==> src/rtl/fnd_scan_driver.sv <==
// Multiplexed N-digit 7-segment driver: shadowed digit word, hex/dash glyphs,
// decimal points, blanking, leading-zero suppression and an anti-ghost guard.
module fnd_scan_driver #(
  parameter int DIGITS   = 4,
  parameter int SCAN_DIV = 50000,
  parameter int GUARD    = 2,
  localparam int IDX_W   = (DIGITS > 1) ? $clog2(DIGITS) : 1,
  localparam int PRE_W   = (SCAN_DIV > 1) ? $clog2(SCAN_DIV) : 1
) (
  input  logic                  clk,
  input  logic                  rst,
  input  logic                  load,
  input  logic [4*DIGITS-1:0]   digits_in,
  input  logic [DIGITS-1:0]     dp_in,
  input  logic [DIGITS-1:0]     blank_in,
  input  logic                  hex_mode,
  input  logic                  lz_en,
  output logic [6:0]            seg_out,
  output logic                  dp_out,
  output logic [DIGITS-1:0]     an_out,
  output logic [IDX_W-1:0]      scan_idx
);

  localparam logic [PRE_W-1:0] PRE_LAST = PRE_W'(SCAN_DIV - 1);
  localparam logic [PRE_W-1:0] GUARD_V  = PRE_W'(GUARD);
  localparam logic [IDX_W-1:0] IDX_LAST = IDX_W'(DIGITS - 1);

  function automatic logic [6:0] glyph(input logic [3:0] code, input logic hex);
    logic [6:0] g;
    case (code)
      4'h0: g = 7'b0000001;
      4'h1: g = 7'b1001111;
      4'h2: g = 7'b0010010;
      4'h3: g = 7'b0000110;
      4'h4: g = 7'b1001100;
      4'h5: g = 7'b0100100;
      4'h6: g = 7'b0100000;
      4'h7: g = 7'b0001111;
      4'h8: g = 7'b0000000;
      4'h9: g = 7'b0000100;
      4'hA: g = 7'b0001000;
      4'hB: g = 7'b1100000;
      4'hC: g = 7'b0110001;
      4'hD: g = 7'b1000010;
      4'hE: g = 7'b0110000;
      default: g = 7'b0111000;
    endcase
    if (!hex && code > 4'd9)
      g = 7'b1111110;
    return g;
  endfunction

  logic [PRE_W-1:0]    pre_p0;
  logic [IDX_W-1:0]    idx_p0;
  logic [4*DIGITS-1:0] digits_p0;
  logic [DIGITS-1:0]   dp_p0;
  logic [DIGITS-1:0]   blank_p0;

  logic [3:0]          codes [DIGITS];
  logic [DIGITS-1:0]   lz_sup;
  logic                zero_run;
  logic                dark;
  logic [DIGITS-1:0]   an_next;
  logic [6:0]          seg_next;
  logic                dp_next;

  logic [DIGITS-1:0]   an_p1;
  logic [6:0]          seg_p1;
  logic                dp_p1;

  // Stage p0 -> p1: decode the current slot from the shadow word
  always_comb begin
    lz_sup   = '0;
    zero_run = 1'b1;
    for (int i = 0; i < DIGITS; i++)
      codes[i] = digits_p0[4*i +: 4];
    // A digit is suppressed only when it and every digit to its left are zero
    for (int i = DIGITS - 1; i >= 1; i--) begin
      zero_run  = zero_run & (codes[i] == 4'd0);
      lz_sup[i] = lz_en & zero_run;
    end
    dark     = (pre_p0 < GUARD_V) | blank_p0[idx_p0] | lz_sup[idx_p0];
    an_next  = dark ? '1 : ~(DIGITS'(1) << idx_p0);
    seg_next = dark ? 7'b1111111 : glyph(codes[idx_p0], hex_mode);
    dp_next  = dark ? 1'b1 : ~dp_p0[idx_p0];
  end

  always_ff @(posedge clk) begin
    if (rst) begin
      pre_p0    <= '0;
      idx_p0    <= '0;
      digits_p0 <= '0;
      dp_p0     <= '0;
      blank_p0  <= '0;
      an_p1     <= '1;
      seg_p1    <= 7'b1111111;
      dp_p1     <= 1'b1;
    end else begin
      if (pre_p0 == PRE_LAST) begin
        pre_p0 <= '0;
        idx_p0 <= (idx_p0 == IDX_LAST) ? '0 : idx_p0 + 1'b1;
      end else begin
        pre_p0 <= pre_p0 + 1'b1;
      end
      if (load) begin
        digits_p0 <= digits_in;
        dp_p0     <= dp_in;
        blank_p0  <= blank_in;
      end
      an_p1  <= an_next;
      seg_p1 <= seg_next;
      dp_p1  <= dp_next;
    end
  end

  assign an_out   = an_p1;
  assign seg_out  = seg_p1;
  assign dp_out   = dp_p1;
  assign scan_idx = idx_p0;

endmodule

==> config.mk <==
export PLATFORM = ihp-sg13g2
export DESIGN_NAME = fnd_scan_driver
export DESIGN_NICKNAME = d
export VERILOG_FILES = /design/src/rtl/fnd_scan_driver.sv
export SDC_FILE = /design/constraint.sdc
export NUM_CORES = 1
export LEC_CHECK = 0
export BUFFER_PORTS_ARGS = -buffer_cell sg13g2_buf_2
export CORE_MARGIN = 20
export CORE_UTILIZATION = 55
export CTS_CLUSTER_DIAMETER = 100
export CTS_CLUSTER_SIZE = 7
export DETAILED_ROUTE_END_ITERATION = 16
export PLACE_DENSITY = 0.89
export SLEW_MARGIN = 10
export SYNTH_ARGS = -nofsm -noshare
export SYNTH_HDL_FRONTEND = slang
export SYNTH_SLANG_ARGS = --single-unit
==> constraint.sdc <==
create_clock -name clk -period 1.4 [get_ports clk]
set_input_delay 0.28 -clock clk [delete_from_list [all_inputs] [get_ports clk]]
set_output_delay 0.28 -clock clk [all_outputs]
set_load 0.02 [all_outputs]
### Word level (Yosys, flattened, before mapping)

Memories as Yosys holds them, arrays and structs flattened.
Cells that the tools add are included.

* register bits: 54
* memory bits (read-only): 112
* input port bits: 29
* output and inout port bits: 14
* word-level logic and storage cells: 48
* memories kept: 1

* $add $sub $neg: 2
* $lt $le $gt $ge: 4
* eq/ne operators: 2
* shifts and indexed selects: 1
* multiplexer cells: 11
* bitwise gates (word level): 10
* reductions and logical operators: 8

Memory list
* (no name shown): depth 16, width 7, rd ports 1, clocked after memory_dff 0, write ports 0, RTL line 30 `case (code)`

Operators by type and width (count)
* $add 16x1->16 const B: 1
* $eq 16x16->1 const B: 1
* $lt 16x2->1 const B: 1
* $logic_not 4->1: 3
* $bmux 4 s2: 1
* $mux 4: 2
* $bmux 1 s2: 3
* $and 1x1->1: 5
* $gt 4x4->1 const B: 1
* $mux 1: 4
* $not 4->4: 1
* $reduce_or 2->1: 2
* $shl 1x2->4 const A: 1
* $ge 3x3->1 const B: 1
* $lt 2x3->1 const B: 1
* $not 2->3: 1
* $reduce_or 3->1: 1
* $add 2x1->2 const B: 1
* $eq 2x2->1 const B: 1
* $mux 2: 1
* $or 1x1->1: 2
* $logic_and 1x1->1: 1
* $logic_not 1->1: 1
* $not 1->1: 1

### Logic depth before layout (Yosys ltp)

Gate-level depths: netlist of the first run.

* word-level depth: 8
* mapped depth: 7
* gate-level depth less buffers: 5

### Least setup slack after synthesis of the first run

OpenSTA, ideal clock, no wires.

* path type: register -> register
* start point: register idx_p0[0], in the netlist scan_idx[0]
* end point: register seg_p1[4], in the netlist seg_out[4]
* library setup time: 133 ps
* data arrival time: 990 ps
* required time: 1267 ps
* slack: 277 ps
* stages on the path, launching flop included: 7
* buffers on the path: 2
* clock period less this slack: 1123 ps
* cell sequence: dfrbpq_1 -> buf_4 -> mux4_1 -> buf_4 -> nor2_1 -> nand2b_2 -> nand4_1

* word-level cells in the longest chain between the ends: 7
* elaborated cells on any way between the ends: 14
* those cells by class: order compare: 1; mux: 7; bitwise: 3; reduce/logical: 2; memory: 1

RTL lines
* start: declaration: RTL line 54 `logic [IDX_W-1:0] idx_p0;`
* start signal: assignment: RTL line 101 `idx_p0 <= (idx_p0 == IDX_LAST) ? '0 : idx_p0 + 1'b1;`
* $not 2->3 (not written as such): RTL line 84 `seg_next = dark ? 7'b1111111 : glyph(codes[idx_p0], hex_mode);`
* $bmux 4 s2: RTL line 84
* $mux 4 (not written as such) (2 in series): RTL line 84
* $gt 4x4->1: RTL line 48 `if (!hex && code > 4'd9)`
* $logic_and 1x1->1: RTL line 48
* $reduce_or 3->1 (no line)
* end signal: assignment: RTL line 111 `seg_p1 <= seg_next;`
* end: declaration: RTL line 68 `logic [6:0] seg_p1;`

Parallel ways exist; a longest one is shown, timed or not. The select of a mux whose other input is x is not followed.
A chain may end at the register's enable or synchronous reset.

### Worst setup path after layout of the first run

* start point: register idx_p0[0], in the netlist scan_idx[0]
* end point: register seg_p1[3], in the netlist seg_out[3]

Same word-level chain as after synthesis.

==> impl_metrics.json, run 1 <==
{
  "irDropWorstVdd_mv": 5.386,
  "hold_viol_final": 0,
  "fin_nets": 421,
  "synth.distinct_cells": 30,
  "cts_resized": 0,
  "clockRootBuffer": "buf_4",
  "holdWs_ps": 195.9,
  "grt_first_pass_wirelength_mm": 13.15,
  "gp_congestion": 0.5217,
  "die_h_um": 135.0,
  "final_area_sq_um": 5830,
  "tightest_slew_ps": 259.8,
  "cp.required_ps": 1520,
  "die_w_um": 135.0,
  "synth_area_per_cell_sq_um": 17.78,
  "syn_area_sq_um": 4961,
  "wl_per_cell_um": 20.54,
  "dp_hpwl_mm": 6.406,
  "ant_nets": 0,
  "rsz0062_at_grt": "false",
  "cts_setup_buffers": 0,
  "grt_pass1_vias": 2207,
  "route.detailed.drc": 0,
  "cts_hold_buf": 0,
  "fanout_violations": 0,
  "htreeDepth": 3,
  "synth-seq-cells": 54,
  "period_share": 0.9410,
  "yosys_warnings": 1,
  "diodes": 0,
  "grt_usage": 0.06563,
  "finalCriticalPeriod_ps": 1317,
  "area_delta_synth_final_pct": 17.52,
  "crit_path_max_fanout": 8,
  "overflow": 0,
  "syn_inst": 279,
  "critPathLaunchType": "flip-flop",
  "finalWirelength_mm": 8.053,
  "path_clk_slew_ps": 50,
  "fin_tns_setup_ps": 0,
  "tritoncts": "done",
  "drive_gt1_frac": 0.1556,
  "cp.arrival_ps": 1440,
  "criticalPathCategory": "flip-flop to flip-flop",
  "core_sq_um": 8578,
  "clk-insertion-delay-late_ps": 240,
  "placed_area_sq_um": 5672,
  "finalSetupViolCount": 0,
  "nWellTaps": 0,
  "portBuffers": 42,
  "ys_seq_area_frac": 0.5333,
  "total_power_mw": 2.901,
  "drv_slew": 0,
  "skew_ps": 5.199,
  "cap_violations": 0,
  "grt_start_max_net_pins": 9,
  "clock_path_buffers": 2,
  "first_pass_iters": 4,
  "status": "complete, no violations",
  "max_freq_mhz": 759.1,
  "drt_iter0_drc": 127,
  "dieArea_sq_um": 18220,
  "cts.sinks": 54,
  "num_rows": 24,
  "io_pins": 43,
  "power.leakage_nw": 199.3,
  "power_density_nw_per_um2": 497.6,
  "maxSlewHeadroom": 0.8964,
  "antenna_found_initial": 0,
  "synth_flop_cell": "dfrbpq_1",
  "initial_core_util": 0.5783,
  "cts-buffers-inserted": 9,
  "final_cells": 392,
  "place_inst": 379,
  "routed_via_density": 5.464,
  "endpoint_kind": "flip-flop",
  "nFillCells": 413,
  "min_path_type": "primary input to flip-flop",
  "vias": 2142
}
## Yosys cell counts, types with 5 or more instances
master | number | area (sq um)
or2_1 | 5 | 45.36
a21oi_1 | 30 | 272.2
nand3_1 | 10 | 90.72
mux4_1 | 5 | 190.5
buf_1 | 8 | 58.06
nor2_1 | 25 | 181.4
nand4_1 | 9 | 97.98
xor2_1 | 9 | 130.6
nor4_1 | 6 | 65.32
dfrbpq_1 | 54 | 2645
nand2b_1 | 31 | 281.2
nor2b_1 | 8 | 72.58
nand2_1 | 37 | 268.5
xnor2_1 | 8 | 116.1
## final timing paths
check         startpoint          end  slack, ps  depth (start not counted)
max reg2reg  scan_idx[0]   seg_out[3]         80                          6
max          scan_idx[0]   seg_out[3]         80                          6
min                  rst     dp_p0[3]        200                          2
min reg2reg  blank_p0[1]  blank_p0[1]        310                          2
## cells by family (layout without fill, tap and decap cells)
family / count (synthesis) / after routing / share of synthesized area
and+or+nand+nor: 147 / 147 / 0.2623
DFF: 54 / 54 / 0.5333
AOI/OAI and AO/OA: 32 / 32 / 0.05888
buffers and inverters: 21 / 81 / 0.04865
xor gates and xnor gates: 17 / 17 / 0.04974
muxes: 7 / 7 / 0.04572
other: 1 / 54 / 0.001463
## where the power goes
group / internal, mW / switching, mW
clock: 0.241 / 0.317
combinational: 0.0983 / 0.111
sequential: 2.11 / 0.0253
total: 2.45 / 0.454
## worst max-delay path, stage by stage (launching register included)
cell      delay (ps)
dfrbpq_1         250
buf_1            210
mux4_1           350
nand2b_2         180
nor3_2           110
a21oi_1           60
nand4_1           50
## routing by layer
metal   wire [um]  share of wire  track usage  up-vias
Metal1          -              -            -     1152
Metal2       4343           0.54       0.1713      951
Metal3       3506           0.44      0.09826       39
Metal4        203          0.025     0.002635        0
Metal5          0              0            0        -
## stage by stage
step	setup WS, ps	util
6_report	82.65	0.6796
5_1_grt	8.935	0.6796
4_1_cts	81.52	0.6777
3_5_place_dp	96.34	0.6612
3_3_place_gp	159.7	0.6612
2_1_floorplan	276.7	-
## registers in the layout, indices dropped and copies added (netlist names)
name	flops
digits_p0	16
pre_p0	16
seg_out	7
an_out	4
blank_p0	4
dp_p0	4
scan_idx	2
dp_out	1
## cells in the final DEF (no fill, tap or decap), types with 3 or more instances in the layout
cell type	synthesis	routed
mux4_1	5	5
nor4_1	6	6
buf_1	8	20
nand2_1	37	37
nand3_1	10	10
nor2_1	25	25
buf_4	4	9
nand4_1	9	9
nor2b_1	8	8
nor3_1	3	3
xnor2_1	8	8
buf_2	1	46
xor2_1	9	9
a21oi_1	30	30
and2_1	4	4
inv_1	4	6
dfrbpq_1	54	54
nand2b_1	31	31
tiehi	1	54
or2_1	5	5
## cell type report
cell class | instances | area [sq um] | share of cell area
Multi-Input combinational cell | 203 | 2067 | 0.3545
Sequential cell | 54 | 2645 | 0.4538
Clock inverter | 2 | 10.89 | 0.001867
Clock buffer | 9 | 130.6 | 0.02241
Inverter | 4 | 21.77 | 0.003735
Tie cell | 54 | 391.9 | 0.06723
Timing Repair Buffer | 66 | 562.5 | 0.09648
Note: power is estimated with default switching activity, not from simulation.
==> run 2: changes to the inputs <==
--- a/config.mk
+++ b/config.mk
@@ -12,6 +12,7 @@
 export CTS_CLUSTER_SIZE = 7
 export DETAILED_ROUTE_END_ITERATION = 16
 export PLACE_DENSITY = 0.89
+export SKIP_LAST_GASP = 1
 export SLEW_MARGIN = 10
 export SYNTH_ARGS = -nofsm -noshare
 export SYNTH_HDL_FRONTEND = slang
==> constraint.sdc (replaced) <==
create_clock -name clk -period 1.6 [get_ports clk]
set_input_delay 0.32 -clock clk [delete_from_list [all_inputs] [get_ports clk]]
set_output_delay 0.32 -clock clk [all_outputs]
set_load 0.02 [all_outputs]
==> run 2 against run 1 <==
  * Clock power shrank 12%
  * Register-to-register slack gained 210 ps
  * Via count shrank 1.9%
  * Final cell count shrank 1.0%
  * Worst setup slack gained 190 ps
  * Power shrank 13%
  * Sequential share of layout area grew 0.16 points
  * Sequential cell count is the same
  * Critical endpoint is now scan_idx[0]
  * Highest routed layer unchanged
==> impl_metrics.json, run 2 (synthesis results as in run 1) <==
{
  "ant_nets": 0,
  "grt_pass1_vias": 2222,
  "ff_latch_area_sq_um": 2645,
  "htreeDepth": 3,
  "antenna_found_initial": 0,
  "tritoncts": "done",
  "grt_start_max_net_pins": 9,
  "path_clk_slew_ps": 50,
  "fin_tns_setup_ps": 0,
  "vias": 2101,
  "dp_hpwl_mm": 6.634,
  "power.leakage_nw": 199.2,
  "io_pins": 43,
  "critPathTopFamily": "buffers and inverters",
  "die_h_um": 135.0,
  "cts-buffers-inserted": 9,
  "overflow": 0,
  "grt_usage": 0.06524,
  "first_pass_iters": 4,
  "grt_first_pass_wirelength_mm": 13.19,
  "endpoint_kind": "output port",
  "initial_core_util": 0.5783,
  "cts_hold_buf": 0,
  "portBuffers": 42,
  "core_sq_um": 8578,
  "cts_setup_buffers": 0,
  "maxSlewHeadroom": 0.9031,
  "nFillCells": 424,
  "drive_gt1_frac": 0.1495,
  "clock_path_buffers": 2,
  "clk-insertion-delay-late_ps": 230,
  "fanout_violations": 0,
  "crit_path_top_delay_cell": "dfrbpq_1",
  "crit_path_max_fanout": 7,
  "path_cells": "buf_1 > buf_1 > buf_2",
  "clockRootBuffer": "buf_4",
  "cp.arrival_ps": 1000,
  "final_cells": 388,
  "crit_start": "scan_idx[0]",
  "slowest_delay_ps": 220,
  "drv_slew": 0,
  "routed_via_density": 5.415,
  "fin_ws_ps": 277.1,
  "area_delta_synth_final_pct": 17.12,
  "pre_cts_ws_ps": 324.7,
  "multi_input_area_sq_um": 2067,
  "cts.sinks": 54,
  "irDropWorstVdd_mv": 4.166,
  "finalSetupViolCount": 0,
  "min_path_type": "primary input to flip-flop",
  "fin_nets": 417,
  "cp.required_ps": 1280,
  "hold_viol_final": 0,
  "worstReg2RegStart": "scan_idx[1]",
  "max_freq_mhz": 755.9,
  "crit_top_cell": "buf_1",
  "skew_ps": 4.463,
  "drt_iter0_drc": 118,
  "rsz0062_at_grt": "false",
  "finalWirelength_mm": 8.126,
  "status": "complete, no violations",
  "num_rows": 24,
  "final_cell_mix": "dfrbpq_1, tiehi, buf_2",
  "hold_start": "rst",
  "wl_per_cell_um": 20.94,
  "power_density_nw_per_um2": 436.9,
  "cap_violations": 0,
  "nWellTaps": 0,
  "critPathLaunchType": "flip-flop",
  "die_w_um": 135.0,
  "diodes": 0,
  "dieArea_sq_um": 18220,
  "gp_congestion": 0.5228,
  "finalCriticalPeriod_ps": 1323,
  "path_buf_inv": 3,
  "tightest_slew_ps": 243.0,
  "place_inst": 377,
  "criticalPathCategory": "flip-flop to output port",
  "cts_resized": 0,
  "period_share": 0.8268,
  "route.detailed.drc": 0
}
==> run 2: per-layer routing <==
metal / up-vias / track usage / wire length, um
Metal1: 1150 / - / -
Metal2: 924 / 0.1731 / 4437
Metal3: 27 / 0.09747 / 3534
Metal4: 0 / 0 / 154
Metal5: - / 0 / 0
==> run 2: final cells by class <==
type | instances | share of cell area
clock buffer | 9 | 0.02249
clock inverter | 2 | 0.001874
inverter | 4 | 0.003748
multi-input combinational | 203 | 0.3557
sequential | 54 | 0.4553
tie | 54 | 0.06746
timing repair buffer | 62 | 0.09338
==> run 2: power breakdown <==
group | internal (mW) | total [mW] | switching, mW
clock | 0.211 | 0.490 | 0.279
combinational | 0.0855 | 0.182 | 0.0964
sequential | 1.84 | 1.87 | 0.0219
total | 2.14 | 2.54 | 0.397
==> run 2: final timing paths <==
path,endpoint,slack [ps],cells after the start
worst min register to register,digits_p0[3],310,2
worst max-delay path,scan_idx[0],280,3
worst min-delay path,dp_p0[2],250,2
worst max register to register,seg_out[5],290,6
==> run 2: through the flow <==
stage / power, mW / util / hold slack (ps) / area [sq um]
after floorplan: 2.009 / - / 279.2 / 5345
after global placement: 2.062 / 0.6607 / 295.0 / 5668
after detailed placement: 2.070 / 0.6607 / 297.6 / 5668
after CTS: 2.550 / 0.6772 / 243.4 / 5810
after global routing: 2.615 / 0.6772 / 232.6 / 5810
final: 2.538 / 0.6772 / 249.9 / 5810
==> run 3: changes to the inputs <==
==> constraint.sdc (replaced) <==
create_clock -name clk -period 1.3 [get_ports clk]
set_input_delay 0.26 -clock clk [delete_from_list [all_inputs] [get_ports clk]]
set_output_delay 0.26 -clock clk [all_outputs]
set_load 0.02 [all_outputs]
==> run 3 against run 2 <==
  * Highest routed layer unchanged
  * Die area did not move
  * Design area rose by 1.6%
  * First-iteration DRC count rose by 30%
  * Critical path depth rose by 5
  * Largest power group unchanged
  * Non-clock buffer count rose by 11
  * Register-to-register slack got worse by 210 ps
  * Hold slack got worse by 50 ps
==> impl_metrics.json, run 3 (synthesis results as in run 1) <==
{
  "htreeDepth": 3,
  "io_pins": 43,
  "power_density_nw_per_um2": 527.9,
  "grt_pass1_vias": 2157,
  "clk-insertion-delay-late_ps": 230,
  "tightest_slew_ps": 211.5,
  "first_pass_iters": 4,
  "path_clk_slew_ps": 50,
  "fin_ws_ps": 79.56,
  "critPathLaunchType": "flip-flop",
  "fin_tns_setup_ps": 0,
  "criticalPathCategory": "flip-flop to flip-flop",
  "finalSetupViolCount": 0,
  "die_w_um": 135.0,
  "drt_iter0_drc": 153,
  "irDropWorstVdd_mv": 6.958,
  "portBuffers": 42,
  "area_delta_synth_final_pct": 18.95,
  "dp_hpwl_mm": 6.366,
  "final_common_cell": "tiehi",
  "route.detailed.drc": 0,
  "min_path_type": "primary input to flip-flop",
  "cp.arrival_ps": 1330,
  "dieArea_sq_um": 18220,
  "vias": 2163,
  "fanout_violations": 0,
  "maxSlewHeadroom": 0.9157,
  "drive_gt1_frac": 0.1654,
  "antenna_found_initial": 0,
  "fin_nets": 428,
  "skew_ps": 6.222,
  "tritoncts": "done",
  "cap_violations": 0,
  "grt_first_pass_wirelength_mm": 13.02,
  "ant_nets": 0,
  "initial_core_util": 0.5783,
  "cp.required_ps": 1410,
  "grt_usage": 0.06461,
  "nWellTaps": 0,
  "status": "complete, no violations",
  "endpoint_kind": "flip-flop",
  "hold_viol_final": 0,
  "crit_path_max_fanout": 7,
  "clock_path_buffers": 2,
  "num_rows": 24,
  "rsz0062_at_grt": "false",
  "grt_start_max_net_pins": 9,
  "diodes": 0,
  "final_cell_mix": "tiehi, dfrbpq_1, buf_2",
  "routed_via_density": 5.421,
  "die_h_um": 135.0,
  "holdWs_ps": 200.0,
  "power.leakage_nw": 196.9,
  "wl_per_cell_um": 20.10,
  "core_sq_um": 8578,
  "pre_cts_ws_ps": 18.22,
  "overflow": 0,
  "cts-buffers-inserted": 9,
  "gp_congestion": 0.5291,
  "finalWirelength_mm": 8.021,
  "cts_hold_buf": 0,
  "drv_slew": 0,
  "max_freq_mhz": 819.4,
  "clockRootBuffer": "buf_4",
  "period_share": 0.9388,
  "finalCriticalPeriod_ps": 1220,
  "cts.sinks": 54
}
[run 3: repair_timing]
item	CTS	global route
endpoints found under the setup margin	1	6
pin swaps	0	1
setup buffers	0	3
gates resized for setup	1	3
[run 3: critical path, stage by stage (launching register included)]
cell and delay [ps]:
dfrbpq_2 240, buf_2 130, buf_1 110, mux4_1 200, buf_1 100, nor2_1 100, a21oi_1 60, or2_1 110
nand3_1 50
[run 3: layer usage]
metal / global-route usage / wire (um)
Metal4: 0 / 267
Metal2: 0.1692 / 4282
Metal3: 0.09826 / 3471
Metal5: 0 / 0
[run 3: final cells by class]
type	instances	area (sq um)
tie cells	54	391.9
flip-flops and latches	54	2649
inverters	4	21.77
clock buffers	9	130.6
fillers	399	2678
multi-input cells	203	2067
repair buffers	73	629.6
clock inverters	2	10.89
[run 3: final timing paths]
path	end	from	slack, ps	cells past startpoint
setup reg to reg	seg_out[0]	scan_idx[1]	80	8
hold / removal	dp_p0[3]	dp_in[3]	200	3
hold reg to reg	dp_p0[0]	dp_p0[0]	320	2
setup / recovery	seg_out[0]	scan_idx[1]	80	8
[run 3: metrics by stage]
stage	cells	cell area (sq um)	utilization	power (mW)
finish	399	5900	0.6878	3.115
global route	399	5900	0.6878	3.226
CTS	396	5866	0.6838	3.135
detailed placement	385	5723	0.6671	2.551
global placement	385	5723	0.6671	2.542
floorplan	332	5345	-	2.472
[run 3: power by group]
group          switching, mW  internal [mW]
clock                  0.328          0.260
combinational          0.123          0.109
sequential            0.0240           2.27
total                  0.476           2.64
